File: config.mk
export PLATFORM = ihp-sg13g2
export DESIGN_NAME = sum_seg_display
export DESIGN_NICKNAME = d
export VERILOG_FILES = /design/src/rtl/seg_pkg.sv /design/src/rtl/seg7_hex_decode.sv /design/src/rtl/sum_seg_display.sv
export SDC_FILE = /design/constraint.sdc
export NUM_CORES = 1
export LEC_CHECK = 0
export BUFFER_PORTS_ARGS = -buffer_cell sg13g2_buf_2
export CORE_MARGIN = 20
export CORE_UTILIZATION = 40
export DETAILED_ROUTE_END_ITERATION = 12
export PLACE_DENSITY_LB_ADDON = 0.25
export SLEW_MARGIN = 20
export SYNTH_ARGS = -nofsm -noshare
export SYNTH_HDL_FRONTEND = slang
export SYNTH_SLANG_ARGS = --single-unit
export TNS_END_PERCENT = 50
File: constraint.sdc
create_clock -name clk -period 3.3 [get_ports clk]
set_input_delay 0.66 -clock clk [delete_from_list [all_inputs] [get_ports clk]]
set_output_delay 0.66 -clock clk [all_outputs]
set_load 0.005 [all_outputs]
File: src/rtl/seg_pkg.sv
// Shared definitions for the sum/carry seven-segment display: glyph table,
// blank patterns, digit-slot encoding and the operand snapshot record.
package seg_pkg;

    // Digit slot index; the value doubles as the anode bit position.
    typedef enum logic [1:0] {
        DigSum = 2'd0,
        DigCo  = 2'd1,
        DigB   = 2'd2,
        DigA   = 2'd3
    } digit_e;

    // Operand/result snapshot shown for one whole frame.
    typedef struct packed {
        logic [3:0] a;
        logic [3:0] b;
        logic       ci;
        logic [3:0] sum;
        logic       co;
    } snap_t;

    // All cathodes off (active-low).
    localparam logic [6:0] SegBlank = 7'b1111111;
    // All anodes off (active-low).
    localparam logic [3:0] AnOff    = 4'b1111;

    // Hex glyphs, active-low, bit order {g,f,e,d,c,b,a}; index 0 is the first entry.
    localparam logic [0:15][6:0] HexSegTable = '{
        7'b1000000,  // 0
        7'b1111001,  // 1
        7'b0100100,  // 2
        7'b0110000,  // 3
        7'b0011001,  // 4
        7'b0010010,  // 5
        7'b0000010,  // 6
        7'b1111000,  // 7
        7'b0000000,  // 8
        7'b0010000,  // 9
        7'b0001000,  // A
        7'b0000011,  // b
        7'b1000110,  // C
        7'b0100001,  // d
        7'b0000110,  // E
        7'b0001110   // F
    };

    // Active-low anode pattern lighting only the given digit.
    function automatic logic [3:0] digit_anode(input digit_e dig);
        return ~(4'b0001 << dig);
    endfunction

endpackage

File: src/rtl/seg7_hex_decode.sv
// Combinational hex nibble to active-low seven-segment glyph decoder.
module seg7_hex_decode
    import seg_pkg::*;
(
    input  logic [3:0] hex_i,
    output logic [6:0] seg_o
);

    // Table lookup of the glyph for the selected nibble.
    always_comb begin
        seg_o = HexSegTable[hex_i];
    end

endmodule

File: src/rtl/sum_seg_display.sv
// Four-digit multiplexed display of an external 4-bit adder: digit 3 = a,
// digit 2 = b, digit 1 = carry-out, digit 0 = sum, dp marks carry-in on digit 0.
// Operands are sampled once per frame so a frame never mixes old and new values.
// Each digit slot starts with a short all-off window to hide ghosting.
module sum_seg_display
    import seg_pkg::*;
#(
    parameter int unsigned REFRESH_DIV = 100000,
    parameter int unsigned BLANK_CYC   = 16
) (
    input  logic       clk,
    input  logic       rst,
    input  logic [3:0] a,
    input  logic [3:0] b,
    input  logic       ci,
    input  logic [3:0] sum,
    input  logic       co,
    output logic [6:0] seg,
    output logic       dp,
    output logic [3:0] an
);

    localparam int unsigned     CntW   = $clog2(REFRESH_DIV);
    localparam logic [CntW-1:0] CntMax = CntW'(REFRESH_DIV - 1);

    logic [CntW-1:0] cnt_q, cnt_d;
    digit_e          dig_q, dig_d;
    snap_t           snap_q, snap_d;
    logic [6:0]      seg_q, seg_d;
    logic            dp_q, dp_d;
    logic [3:0]      an_q, an_d;

    logic            slot_wrap;
    logic            in_blank;
    logic [3:0]      nibble;
    logic [6:0]      glyph;

    // Blank window test; a zero-length window is removed entirely.
    if (BLANK_CYC == 0) begin : g_no_blank
        assign in_blank = 1'b0;
    end else begin : g_blank
        assign in_blank = (32'(cnt_q) < BLANK_CYC);
    end

    // Slot counter, digit index and once-per-frame snapshot next state.
    always_comb begin
        slot_wrap = (cnt_q == CntMax);
        cnt_d     = cnt_q + 1'b1;
        dig_d     = dig_q;
        snap_d    = snap_q;
        if (slot_wrap) begin
            cnt_d = '0;
            dig_d = digit_e'(dig_q + 2'd1);
            // Capture only as the last digit hands over to digit 0.
            if (dig_q == DigA) begin
                snap_d = '{a: a, b: b, ci: ci, sum: sum, co: co};
            end
        end
    end

    // Digit-select mux feeding the single shared decoder.
    always_comb begin
        nibble = 4'h0;
        unique case (dig_q)
            DigSum: nibble = snap_q.sum;
            DigCo:  nibble = {3'b000, snap_q.co};
            DigB:   nibble = snap_q.b;
            DigA:   nibble = snap_q.a;
        endcase
    end

    seg7_hex_decode u_dec (
        .hex_i (nibble),
        .seg_o (glyph)
    );

    // Output next state from the current counter state; registered for one-cycle lag.
    always_comb begin
        seg_d = SegBlank;
        dp_d  = 1'b1;
        an_d  = AnOff;
        if (!in_blank) begin
            an_d  = digit_anode(dig_q);
            seg_d = glyph;
            dp_d  = ~((dig_q == DigSum) && snap_q.ci);
        end
    end

    // State and output registers with asynchronous reset to a dark display.
    always_ff @(posedge clk or posedge rst) begin
        if (rst) begin
            cnt_q  <= '0;
            dig_q  <= DigSum;
            snap_q <= '0;
            seg_q  <= SegBlank;
            dp_q   <= 1'b1;
            an_q   <= AnOff;
        end else begin
            cnt_q  <= cnt_d;
            dig_q  <= dig_d;
            snap_q <= snap_d;
            seg_q  <= seg_d;
            dp_q   <= dp_d;
            an_q   <= an_d;
        end
    end

    assign seg = seg_q;
    assign dp  = dp_q;
    assign an  = an_q;

endmodule

=== After elaboration in Yosys (flattened, before gate mapping) ===
Memory sizes are Yosys's and may differ from the RTL's.
Index checks and enable logic that the tools add are counted.

* Output and inout port bits: 12
* ROM bits: 112
* Memories: 1
* Flip-flop bits (word level): 45
* Input port bits: 16

{| class="wikitable"
|+ Memory list
! name !! depth !! width !! rd ports !! clocked after memory_dff !! wr ports !! RTL line !! text
|-
| (no name shown) || 16 || 7 || 1 || 0 || 0 || seg7_hex_decode.sv:11 || <nowiki>seg_o = HexSegTable[hex_i];</nowiki>
|}

* Reductions and logical operators: 3
* Add/sub/neg operators: 2
* Mux-type cells: 7
* Order comparisons: 2
* Bitwise operators: 3
* Equality and inequality tests: 4
* Shifts and indexed selects: 1

{| class="wikitable"
|+ Operator list
! kind !! count
|-
| 7-bit two-way mux || 3
|-
| 17-bit by 1-bit adder with 17-bit output, second input constant || 1
|-
| 17-bit == test, second input constant || 1
|-
| 17-bit by 5-bit < comparator with 1-bit output, second input constant || 1
|-
| 17-bit two-way mux || 1
|-
| 4-bit one-hot mux with 4 select lines || 1
|-
| 5-bit >= comparator, second input constant || 1
|-
| 4-bit NOT with 5-bit output || 1
|-
| 2-bit == test, second input constant || 2
|-
| 4-bit two-way mux || 1
|-
| 4-bit NOT || 1
|-
| 1-bit by 2-bit << shifter with 4-bit output, first input constant || 1
|-
| 2-bit by 1-bit adder with 2-bit output, second input constant || 1
|-
| 2-bit by 1-bit == test with 1-bit output, second input constant || 1
|-
| 2-bit logical NOT || 1
|-
| 2-bit AND reduction || 1
|-
| 1-bit logical AND || 1
|-
| 1-bit two-way mux || 1
|-
| 1-bit NOT || 1
|}

=== Depth between registers and ports, before layout ===
Gate-level depths: netlist of the first run.

* Depth in word-level cells: 7
* Gate-level depth with buffers: 7

=== By module ===
Synthesis of the first run repeated with hierarchy kept, for this count alone.

* Cells, all modules: 203
* Area, all modules: 3967.9 um^2

{| class="wikitable"
|+ By module, submodules not included
! module !! cells an instance !! instances !! area an instance (um^2)
|-
| sum_seg_display || 166 || 1 || 3519.9
|-
| seg7_hex_decode || 37 || 1 || 448.0
|}

=== Worst setup path before layout of the first run ===
OpenSTA, ideal clock, no wires.

* Kind: register to register
* Start: register cnt_q[0]
* End: register snap_q[2] (netlist name)
* Buffers on the path: 2
* Path slack: 2003 ps
* Arrival time: 1175 ps
* Stages on the path, launching flop included: 8
* Cell sequence: dfrbpq_1 and4_2 nand2_2 nor3_2 and3_1 buf_8 buf_16 mux2_1

* Cells in the longest elaborated chain, start to end: 2

{| class="wikitable"
|+ RTL lines
! item !! RTL line !! text
|-
| start, declared || sum_seg_display.sv:26 || <nowiki>logic [CntW-1:0] cnt_q, cnt_d;</nowiki>
|-
| start signal, assigned || sum_seg_display.sv:99 || <nowiki>cnt_q <= cnt_d;</nowiki>
|-
| 17-bit == test || sum_seg_display.sv:47 || <nowiki>slot_wrap = (cnt_q == CntMax);</nowiki>
|-
| 2-bit AND reduction (no source line) || n/a ||
|-
| end signal, assigned || sum_seg_display.sv:101 || <nowiki>snap_q <= snap_d;</nowiki>
|-
| end, declared || sum_seg_display.sv:28 || <nowiki>snap_t snap_q, snap_d;</nowiki>
|}

No other way between the ends.
A chain may end at the register's enable or synchronous reset.

=== Final worst setup path of the first run ===
* Start: register cnt_q[1]
* End: register snap_q[2] (netlist name)

Same word-level chain as after synthesis.

==> results of run 1 <==
==> where the power goes <==
part | internal (W) | total [W] | switching [W]
sequential | 0.000718 | 0.000718 | 0
clock | 0.000103 | 0.000213 | 0.000110
combinational | 0.00000587 | 0.0000138 | 0.00000794
total | 0.000827 | 0.000945 | 0.000118
==> worst max-delay path: stages (launching register included) <==
cell	delay [ns]
dfrbpq_1	0.22
and4_2	0.23
nand2_2	0.09
nor3_2	0.12
and3_1	0.26
buf_1	0.24
mux2_1	0.21
==> layout by cell type, fill, tap and decap left out, drive strengths merged, types with 6 or more instances in the layout <==
cell and n:
buf 50, dfrbpq 45, nor3 7, nand3 7
mux2 20, xnor2 13, nand2 13, inv 23
nor2 14, a221oi 6
==> stage by stage <==
step / util / cells / cell area (sq um) / worst slack (ns)
6_report: 0.4566 / 233 / 4204 / 1.812
5_1_grt: 0.4566 / 233 / 4204 / 1.697
4_1_cts: 0.4566 / 233 / 4204 / 1.789
3_5_place_dp: 0.4406 / 221 / 4057 / 1.687
3_3_place_gp: 0.4406 / 221 / 4057 / 1.711
2_1_floorplan: - / 186 / 3810 / 1.647
==> logic make-up (layout without fill, tap and decap cells) <==
logic type / Yosys count / after routing / share of synthesized area
muxes: 21 / 21 / 0.1067
and+or+nand+nor: 64 / 64 / 0.1529
buffers and inverters: 26 / 73 / 0.05476
AOI/OAI and AO/OA: 12 / 12 / 0.03854
DFF: 45 / 45 / 0.5786
xor gates and xnor gates: 18 / 18 / 0.06857
==> layer usage <==
metal   share of wire  vias to the layer above  wire length (um)
Metal3           0.50                       14              2566
Metal4          0.012                        0                60
Metal5              0                        -                 0
Metal1              -                      759                 -
Metal2           0.49                      598              2515
==> path summary, 6_finish.rpt <==
| path | endpoint | start | slack, ns |
|---|---|---|---|
| min in group asynchronous | snap_q[5]$_DFFE_PP0P_ | rst | 0.70 |
| max | snap_q[2]$_DFFE_PP0P_ | cnt_q[1]$_DFF_PP0_ | 1.81 |
| min reg2reg | dp$_DFF_PP1_ | snap_q[5]$_DFFE_PP0P_ | 0.28 |
| min | dp$_DFF_PP1_ | snap_q[5]$_DFFE_PP0P_ | 0.28 |
| max reg2reg | snap_q[2]$_DFFE_PP0P_ | cnt_q[1]$_DFF_PP0_ | 1.81 |
| max in group asynchronous | seg[2]$_DFF_PP1_ | rst | 1.95 |
==> area by class of cell <==
type / instances / share of cell area
Timing Repair Buffer: 41 / 0.08243
Clock inverter: 3 / 0.003884
Sequential cell: 45 / 0.5244
Clock buffer: 9 / 0.03107
Multi-Input combinational cell: 115 / 0.3323
Inverter: 20 / 0.02590
==> flip-flops by register name, indices dropped and copies added, names as in the netlist <==
register,flops
an,4
seg,7
dp,1
snap_q,14
cnt_q,17
dig_q,2
==> results.py, run 1 <==
metrics = {
    "worst_setup_path": {
        "path_class": "reg -> reg",
        "startpoint_type": "register",
        "critPathRequiredTime_ns": 3.42,
        "worstRegToRegCells": 6,
        "critPathMaxFanout": 8,
        "cp.arrival_ns": 1.60,
        "end_kind": "register",
    },
    "layout": {
        "nets": 248,
        "multiInputGateArea_sq_mm": 0.001397,
        "syn2layout_area_growth_pct": 10.33,
        "n_antenna_cell": 0,
        "fillers": 561,
        "drive_gt1_frac": 0.1845,
        "regArea_sq_mm": 0.002205,
    },
    "sta": {
        "final_max_slew_viol_count": 0,
        "fmax_ghz": 0.6719,
        "tightestPinTransition_ns": 0.3728,
        "grt_setup_unrepaired": "no",
        "skew_ns": 0.005709,
        "tns_ns": 0,
        "layout_min_cycle_time_ns": 1.488,
        "hold_viol": 0,
        "finalSetupViolCount": 0,
        "whs_ns": 0.2800,
        "fin_crit_sh": 0.4510,
        "maxSlewHeadroom": 0.8513,
        "drv_fanout": 0,
    },
    "grt": {
        "metal4_usage": 0,
        "grt_max_degree": 9,
        "antenna_found_initial": 0,
        "grt_first_pass_wirelength_um": 8560,
        "grt_use_metal3": 0.07207,
        "grt_pass1_vias": 1474,
        "grt_use_total": 0.04105,
        "grt_overflow": 0,
        "busiest_layer": "Metal2",
        "use_metal2": 0.09441,
    },
    "clocking": {
        "clk_pin_slew_worst_paths_ns": 0.04,
        "htreeDepth": 3,
        "cts_buffers": 9,
        "postCtsHoldBufs": 0,
        "clockRootBuffer": "buf_4",
        "clk_latency_ns": 0.23,
        "cts_sinks": 45,
        "cts-resized-gates": 0,
        "postCtsSetupBuffers": 0,
        "cts_max_path_buffers": 2,
        "cts_tree": "built",
    },
    "route": {
        "vias": 1371,
        "antenna_left": 0,
        "drt_iter0_drc": 33,
        "drt_first_pass_iters": 4,
        "detail_route.wl_per_cell_um": 22.07,
        "remaining_drc_errors": 0,
        "vias_per_cell": 5.884,
        "wirelength_um": 5142,
    },
    "synthesis": {
        "netlist_area_sq_mm": 0.003810,
        "ys_seq_area_frac": 0.5786,
        "yosys_most_used_dff": "dfrbpq_1",
        "synth_fp_nets": 202,
        "netlist_instances": 186,
        "synth_top_area_frac": 0.5786,
        "synth_seq_cells": 45,
        "synthMostInstantiatedCell": "dfrbpq_1",
        "ys_top_cells_by_count": "45 x dfrbpq_1, 20 x inv_1, 17 x mux2_1",
        "ys_warn_count": 1,
        "synth.distinct_cells": 31,
        "synth.avg_cell_area_sq_um": 20.49,
        "yosys.area.top_type": "dfrbpq_1",
        "yosys-top-cells-area": "dfrbpq_1 58%, mux2_1 8.1%, xnor2_1 5.0%",
    },
    "floorplanning": {
        "start_util": 0.4138,
        "die_w_um": 137.6,
        "ioPinCount": 28,
        "row_count": 25,
        "die_y_um": 137.6,
        "taps": 0,
        "die-area_sq_mm": 0.01893,
        "core_area_sq_mm": 0.009208,
    },
    "worst_hold_path": {
        "whs_path_depth": 1,
        "hold_class": "reg -> reg",
    },
    "place": {
        "portBuffers": 27,
        "routabilityCongestion": 0.5166,
        "dp.final_hpwl_um": 3958,
    },
    "power_and_ir_drop": {
        "vdd_drop_max_uv": 1873,
        "power_w": 0.0009449,
        "leakagePower_nw": 329.6,
        "p_per_area_mw_per_mm2": 224.8,
    },
    "outcome": {
        "outcome": "finished, final reports clean",
    },
    "run": {
        "maxCapViolCount": 0,
    },
}
(Power assumes the default switching activity.)
==> run 2: changes to the inputs <==
- clock period: 3.3 -> 1.25 ns (I/O delays scaled with it)
==> results.py, run 2 (synthesis gave the netlist of run 1 again) <==
metrics = {
    "layout": {
        "n_antenna_cell": 0,
        "layout_commonest_cell": "dfrbpq_1",
        "fillers": 558,
        "drive_gt1_frac": 0.2305,
        "final_cell_mix": "40 x dfrbpq_1, 30 x buf_2, 29 x buf_1",
        "utilization": 0.4843,
        "final_cells": 256,
        "largest_register_ffs": 17,
        "top_register": "cnt_q",
        "nets": 267,
        "syn2layout_area_growth_pct": 17.05,
    },
    "worst_setup_path": {
        "end_kind": "register",
        "critPathRequiredTime_ns": 1.36,
        "cp_cell_sequence": "nor4_2 -> nand2_1 -> nor3_2 -> and3_1 -> buf_4 -> mux2_2",
        "setup.worst_path.start": "cnt_q[5]$_DFF_PP0_",
        "cp.arrival_ns": 1.30,
        "path_class": "reg -> reg",
        "cp_slowest_cell": "dfrbpq_1",
        "startpoint_type": "register",
        "critPathMaxStageDelay_ns": 0.21,
        "critPathMaxFanout": 8,
        "r2r_start": "cnt_q[5]$_DFF_PP0_",
    },
    "grt": {
        "grt_use_total": 0.04226,
        "grt_first_pass_wirelength_um": 9108,
        "use_metal2": 0.09588,
        "antenna_found_initial": 0,
        "grt_overflow": 0,
        "metal4_usage": 0,
        "grt_use_metal3": 0.07519,
        "busiest_layer": "Metal2",
        "grt_max_degree": 9,
        "grt_pass1_vias": 1558,
    },
    "run": {
        "maxCapViolCount": 0,
    },
    "floorplanning": {
        "ioPinCount": 28,
        "die-area_sq_mm": 0.01893,
        "taps": 0,
        "die_w_um": 137.6,
        "core_area_sq_mm": 0.009208,
        "die_y_um": 137.6,
        "row_count": 25,
        "start_util": 0.4138,
    },
    "sta": {
        "fin_crit_sh": 0.9499,
        "fmax_ghz": 0.8422,
        "drv_fanout": 0,
        "layout_min_cycle_time_ns": 1.187,
        "tightestPinTransition_ns": 0.2251,
        "maxSlewHeadroom": 0.9102,
        "grt_setup_unrepaired": "yes",
        "finalSetupViolCount": 0,
        "layout_setup_ws_ns": 0.06267,
        "skew_ns": 0.007963,
        "hold_viol": 0,
        "final_max_slew_viol_count": 0,
    },
    "route": {
        "drt_first_pass_iters": 4,
        "drt_iter0_drc": 62,
        "wirelength_um": 5618,
        "antenna_left": 0,
        "vias_per_cell": 5.605,
        "vias": 1435,
        "wl_metal4_um": 2,
        "wirelength_metal2_um": 2857,
        "detail_route.wl_per_cell_um": 21.95,
        "dr_wl_metal3_um": 2758,
        "remaining_drc_errors": 0,
    },
    "worst_hold_path": {
        "hold_class": "in -> reg",
        "worstHoldStart": "a[3]",
    },
    "clocking": {
        "clk_pin_slew_worst_paths_ns": 0.05,
        "cts_tree": "built",
        "clk_latency_ns": 0.22,
        "cts_sinks": 45,
        "cts_buffers": 9,
        "clockRootBuffer": "buf_4",
        "cts_max_path_buffers": 2,
        "htreeDepth": 3,
    },
    "power_and_ir_drop": {
        "leakagePower_nw": 314.4,
        "p_per_area_mw_per_mm2": 576.6,
        "vdd_drop_max_uv": 5667,
    },
    "place": {
        "place_inst": 237,
        "routabilityCongestion": 0.5123,
        "dp_slack_ns": -0.02032,
        "portBuffers": 27,
        "dp.final_hpwl_um": 4318,
    },
    "outcome": {
        "outcome": "finished, final reports clean",
    },
}
## run 2: cell count changes in the layout (fill, tap and decap cells not counted), moves of 2 or more
cell      previous run  this run
buf_8                0         2
buf_2               27        30
buf_1               14        29
buf_4                9        12
dfrbpq_1            45        40
dfrbpq_2             0         5
## run 2: area by class of cell
class / instances / area [sq um] / area share
Clock inverter: 3 / 16.33 / 0.003662
Multi-Input combinational cell: 115 / 1417 / 0.3177
Timing Repair Buffer: 60 / 544.3 / 0.1221
Sequential cell: 45 / 2214 / 0.4963
Clock buffer: 13 / 159.7 / 0.03580
Inverter: 20 / 108.9 / 0.02441
## run 2: per-stage QoR
step / cell area [sq um] / hold WS (ns) / power, W / setup TNS, ns
2_1_floorplan: 3812 / 0.2503 / 0.001936 / -0.04518
3_3_place_gp: 4226 / 0.2673 / 0.001967 / 0
3_5_place_dp: 4226 / 0.2658 / 0.001967 / -0.02032
4_1_cts: 4409 / 0.2029 / 0.002590 / 0
5_1_grt: 4460 / 0.1911 / 0.002644 / -0.01309
6_report: 4460 / 0.2126 / 0.002572 / 0
## run 2: power breakdown
group	switching, W	internal, W
Clock	0.000322	0.000308
Sequential	0	0.00190
Combinational	0.0000231	0.0000215
## run 2: repair_timing
| item | 4_1_cts | 5_1_grt |
|---|---|---|
| gates resized for setup | 0 | 10 |
| hold buffers | 0 | 0 |
| pin swaps | 1 | 5 |
| setup buffers | 1 | 2 |
| endpoints found under the setup margin | 1 | 24 |
## run 2: routing by layer
metal   part of all wire  vias up
Metal4           0.00036        0
Metal5                 0        -
Metal2              0.51      633
Metal3              0.49        2
Metal1                 -      800
## run 2: final timing paths
check | cells past startpoint | endpoint | slack, ns
worst max-delay path | 6 | snap_q[4]$_DFFE_PP0P_ | 0.06
worst min-delay path | 2 | snap_q[13]$_DFFE_PP0P_ | 0.21
worst max register to register | 6 | snap_q[4]$_DFFE_PP0P_ | 0.06
worst min register to register | 1 | cnt_q[0]$_DFF_PP0_ | 0.27
max in group asynchronous | 4 | cnt_q[11]$_DFF_PP0_ | 0.57
min in group asynchronous | 2 | snap_q[11]$_DFFE_PP0P_ | 0.39
## run 2: critical path, delay by kind of cell (launching register included)
family	cells	cell delay, ns
buffers and inverters	1	0.14
multiplexers	1	0.18
AND/OR/NAND/NOR	4	0.55
flip-flops	1	0.21
==> run 3: changes to the inputs <==
- BUFFER_PORTS_ARGS: -buffer_cell sg13g2_buf_2 -> -buffer_cell sg13g2_buf_4
==> results.py, run 3 (synthesis gave the netlist of run 1 again) <==
metrics = {
    "outcome": {
        "outcome": "finished, final reports clean",
    },
    "floorplanning": {
        "start_util": 0.4138,
        "core_area_sq_mm": 0.009208,
        "die-area_sq_mm": 0.01893,
        "die_w_um": 137.6,
        "row_count": 25,
        "ioPinCount": 28,
        "die_y_um": 137.6,
        "taps": 0,
    },
    "layout": {
        "layout_commonest_cell": "dfrbpq_1",
        "syn2layout_area_growth_pct": 20.10,
        "largest_register_ffs": 17,
        "drive_gt1_frac": 0.2188,
        "final_cells": 256,
        "n_antenna_cell": 0,
        "top_register": "cnt_q",
        "nets": 267,
        "final_cell_mix": "44 x dfrbpq_1, 38 x buf_4, 28 x buf_1",
    },
    "place": {
        "dp.final_hpwl_um": 4246,
        "portBuffers": 27,
        "routabilityCongestion": 0.5126,
        "place_inst": 239,
    },
    "sta": {
        "tightestPinTransition_ns": 0.2441,
        "fin_crit_sh": 0.9471,
        "final_max_slew_viol_count": 0,
        "fmax_ghz": 0.8447,
        "skew_ns": 0.004406,
        "hold_viol": 0,
        "finalSetupViolCount": 0,
        "grt_setup_unrepaired": "no",
        "layout_min_cycle_time_ns": 1.184,
        "maxSlewHeadroom": 0.9027,
        "drv_fanout": 0,
    },
    "clocking": {
        "cts_sinks": 45,
        "cts_tree": "built",
        "htreeDepth": 3,
        "clockRootBuffer": "buf_4",
        "cts_buffers": 9,
        "clk_latency_ns": 0.22,
        "clk_pin_slew_worst_paths_ns": 0.04,
        "cts_max_path_buffers": 2,
    },
    "grt": {
        "grt_first_pass_wirelength_um": 9079,
        "antenna_found_initial": 0,
        "grt_max_degree": 9,
        "grt_use_total": 0.04242,
        "grt_pass1_vias": 1596,
        "grt_overflow": 0,
    },
    "route": {
        "vias": 1451,
        "vias_per_cell": 5.668,
        "drt_first_pass_iters": 4,
        "remaining_drc_errors": 0,
        "wirelength_um": 5516,
        "antenna_left": 0,
        "detail_route.wl_per_cell_um": 21.55,
        "drt_iter0_drc": 73,
    },
    "worst_hold_path": {
        "hold_class": "in -> reg",
    },
    "worst_setup_path": {
        "path_class": "reg -> reg",
        "startpoint_type": "register",
        "cp.arrival_ns": 1.29,
        "critPathMaxFanout": 4,
        "critPathRequiredTime_ns": 1.36,
        "end_kind": "register",
    },
    "power_and_ir_drop": {
        "leakagePower_nw": 313.4,
        "p_per_area_mw_per_mm2": 560.0,
        "vdd_drop_max_uv": 4695,
        "power_w": 0.002562,
    },
    "run": {
        "maxCapViolCount": 0,
    },
}
==> run 3: critical path, stage by stage (launching register included) <==
cell and delay, ns:
dfrbpq_1 0.19, and4_2 0.22, and4_1 0.20, nand4_1 0.18, nor2_1 0.11, mux2_1 0.17
==> run 3: worst paths after layout <==
check / endpoint / slack [ns] / startpoint / depth (start not counted)
max: cnt_q[16]$_DFF_PP0_ / 0.07 / cnt_q[3]$_DFF_PP0_ / 5
min: snap_q[7]$_DFFE_PP0P_ / 0.21 / b[1] / 2
max reg2reg: cnt_q[16]$_DFF_PP0_ / 0.07 / cnt_q[3]$_DFF_PP0_ / 5
min reg2reg: cnt_q[3]$_DFF_PP0_ / 0.29 / cnt_q[3]$_DFF_PP0_ / 1
max in group asynchronous: seg[6]$_DFF_PP1_ / 0.61 / rst / 4
min in group asynchronous: dp$_DFF_PP1_ / 0.36 / rst / 3
==> run 3: area by class of cell <==
class                   instances  area, sq um
clock buffers                  13        159.7
clock inverters                 3        16.33
fillers                       536         4632
inverters                      20        108.9
multi-input cells             115         1412
flip-flops and latches         45         2206
repair buffers                 60        673.1
==> run 3: timing repair <==
item | 4_1_cts | 5_1_grt
endpoints found under the setup margin | 1 | 19
hold endpoints to repair | 0 | 0
resized for setup | 0 | 5
gates cloned | 0 | 0
pin swaps | 1 | 4
setup buffers | 0 | 1
hold buffers | 0 | 0
==> run 3: stage by stage <==
| step | util | area [sq um] | hold slack (ns) | worst slack (ns) | TNS, ns |
|---|---|---|---|---|---|
| 6_report | 0.4969 | 4576 | 0.2125 | 0.06619 | 0 |
| 5_1_grt | 0.4969 | 4576 | 0.1922 | 0.003925 | 0 |
| 4_1_cts | 0.4942 | 4551 | 0.2048 | 0.008657 | 0 |
| 3_5_place_dp | 0.4751 | 4375 | 0.2760 | 0.001959 | 0 |
| 3_3_place_gp | 0.4751 | 4375 | 0.2751 | 0.04583 | 0 |
| 2_1_floorplan | - | 3812 | 0.2503 | -0.004551 | -0.04518 |
==> run 3: metal layers <==
layer / up-vias / GRT usage / wire, um
Metal5: - / 0 / 0
Metal4: 0 / 0 / 19
Metal3: 4 / 0.07317 / 2689
Metal2: 642 / 0.09931 / 2808
Metal1: 805 / - / -
==> run 3: report_power, final <==
part / switching [W] / internal [W]
clock: 0.000307 / 0.000307
sequential: 0 / 0.00190
combinational: 0.0000225 / 0.0000277
total: 0.000330 / 0.00223
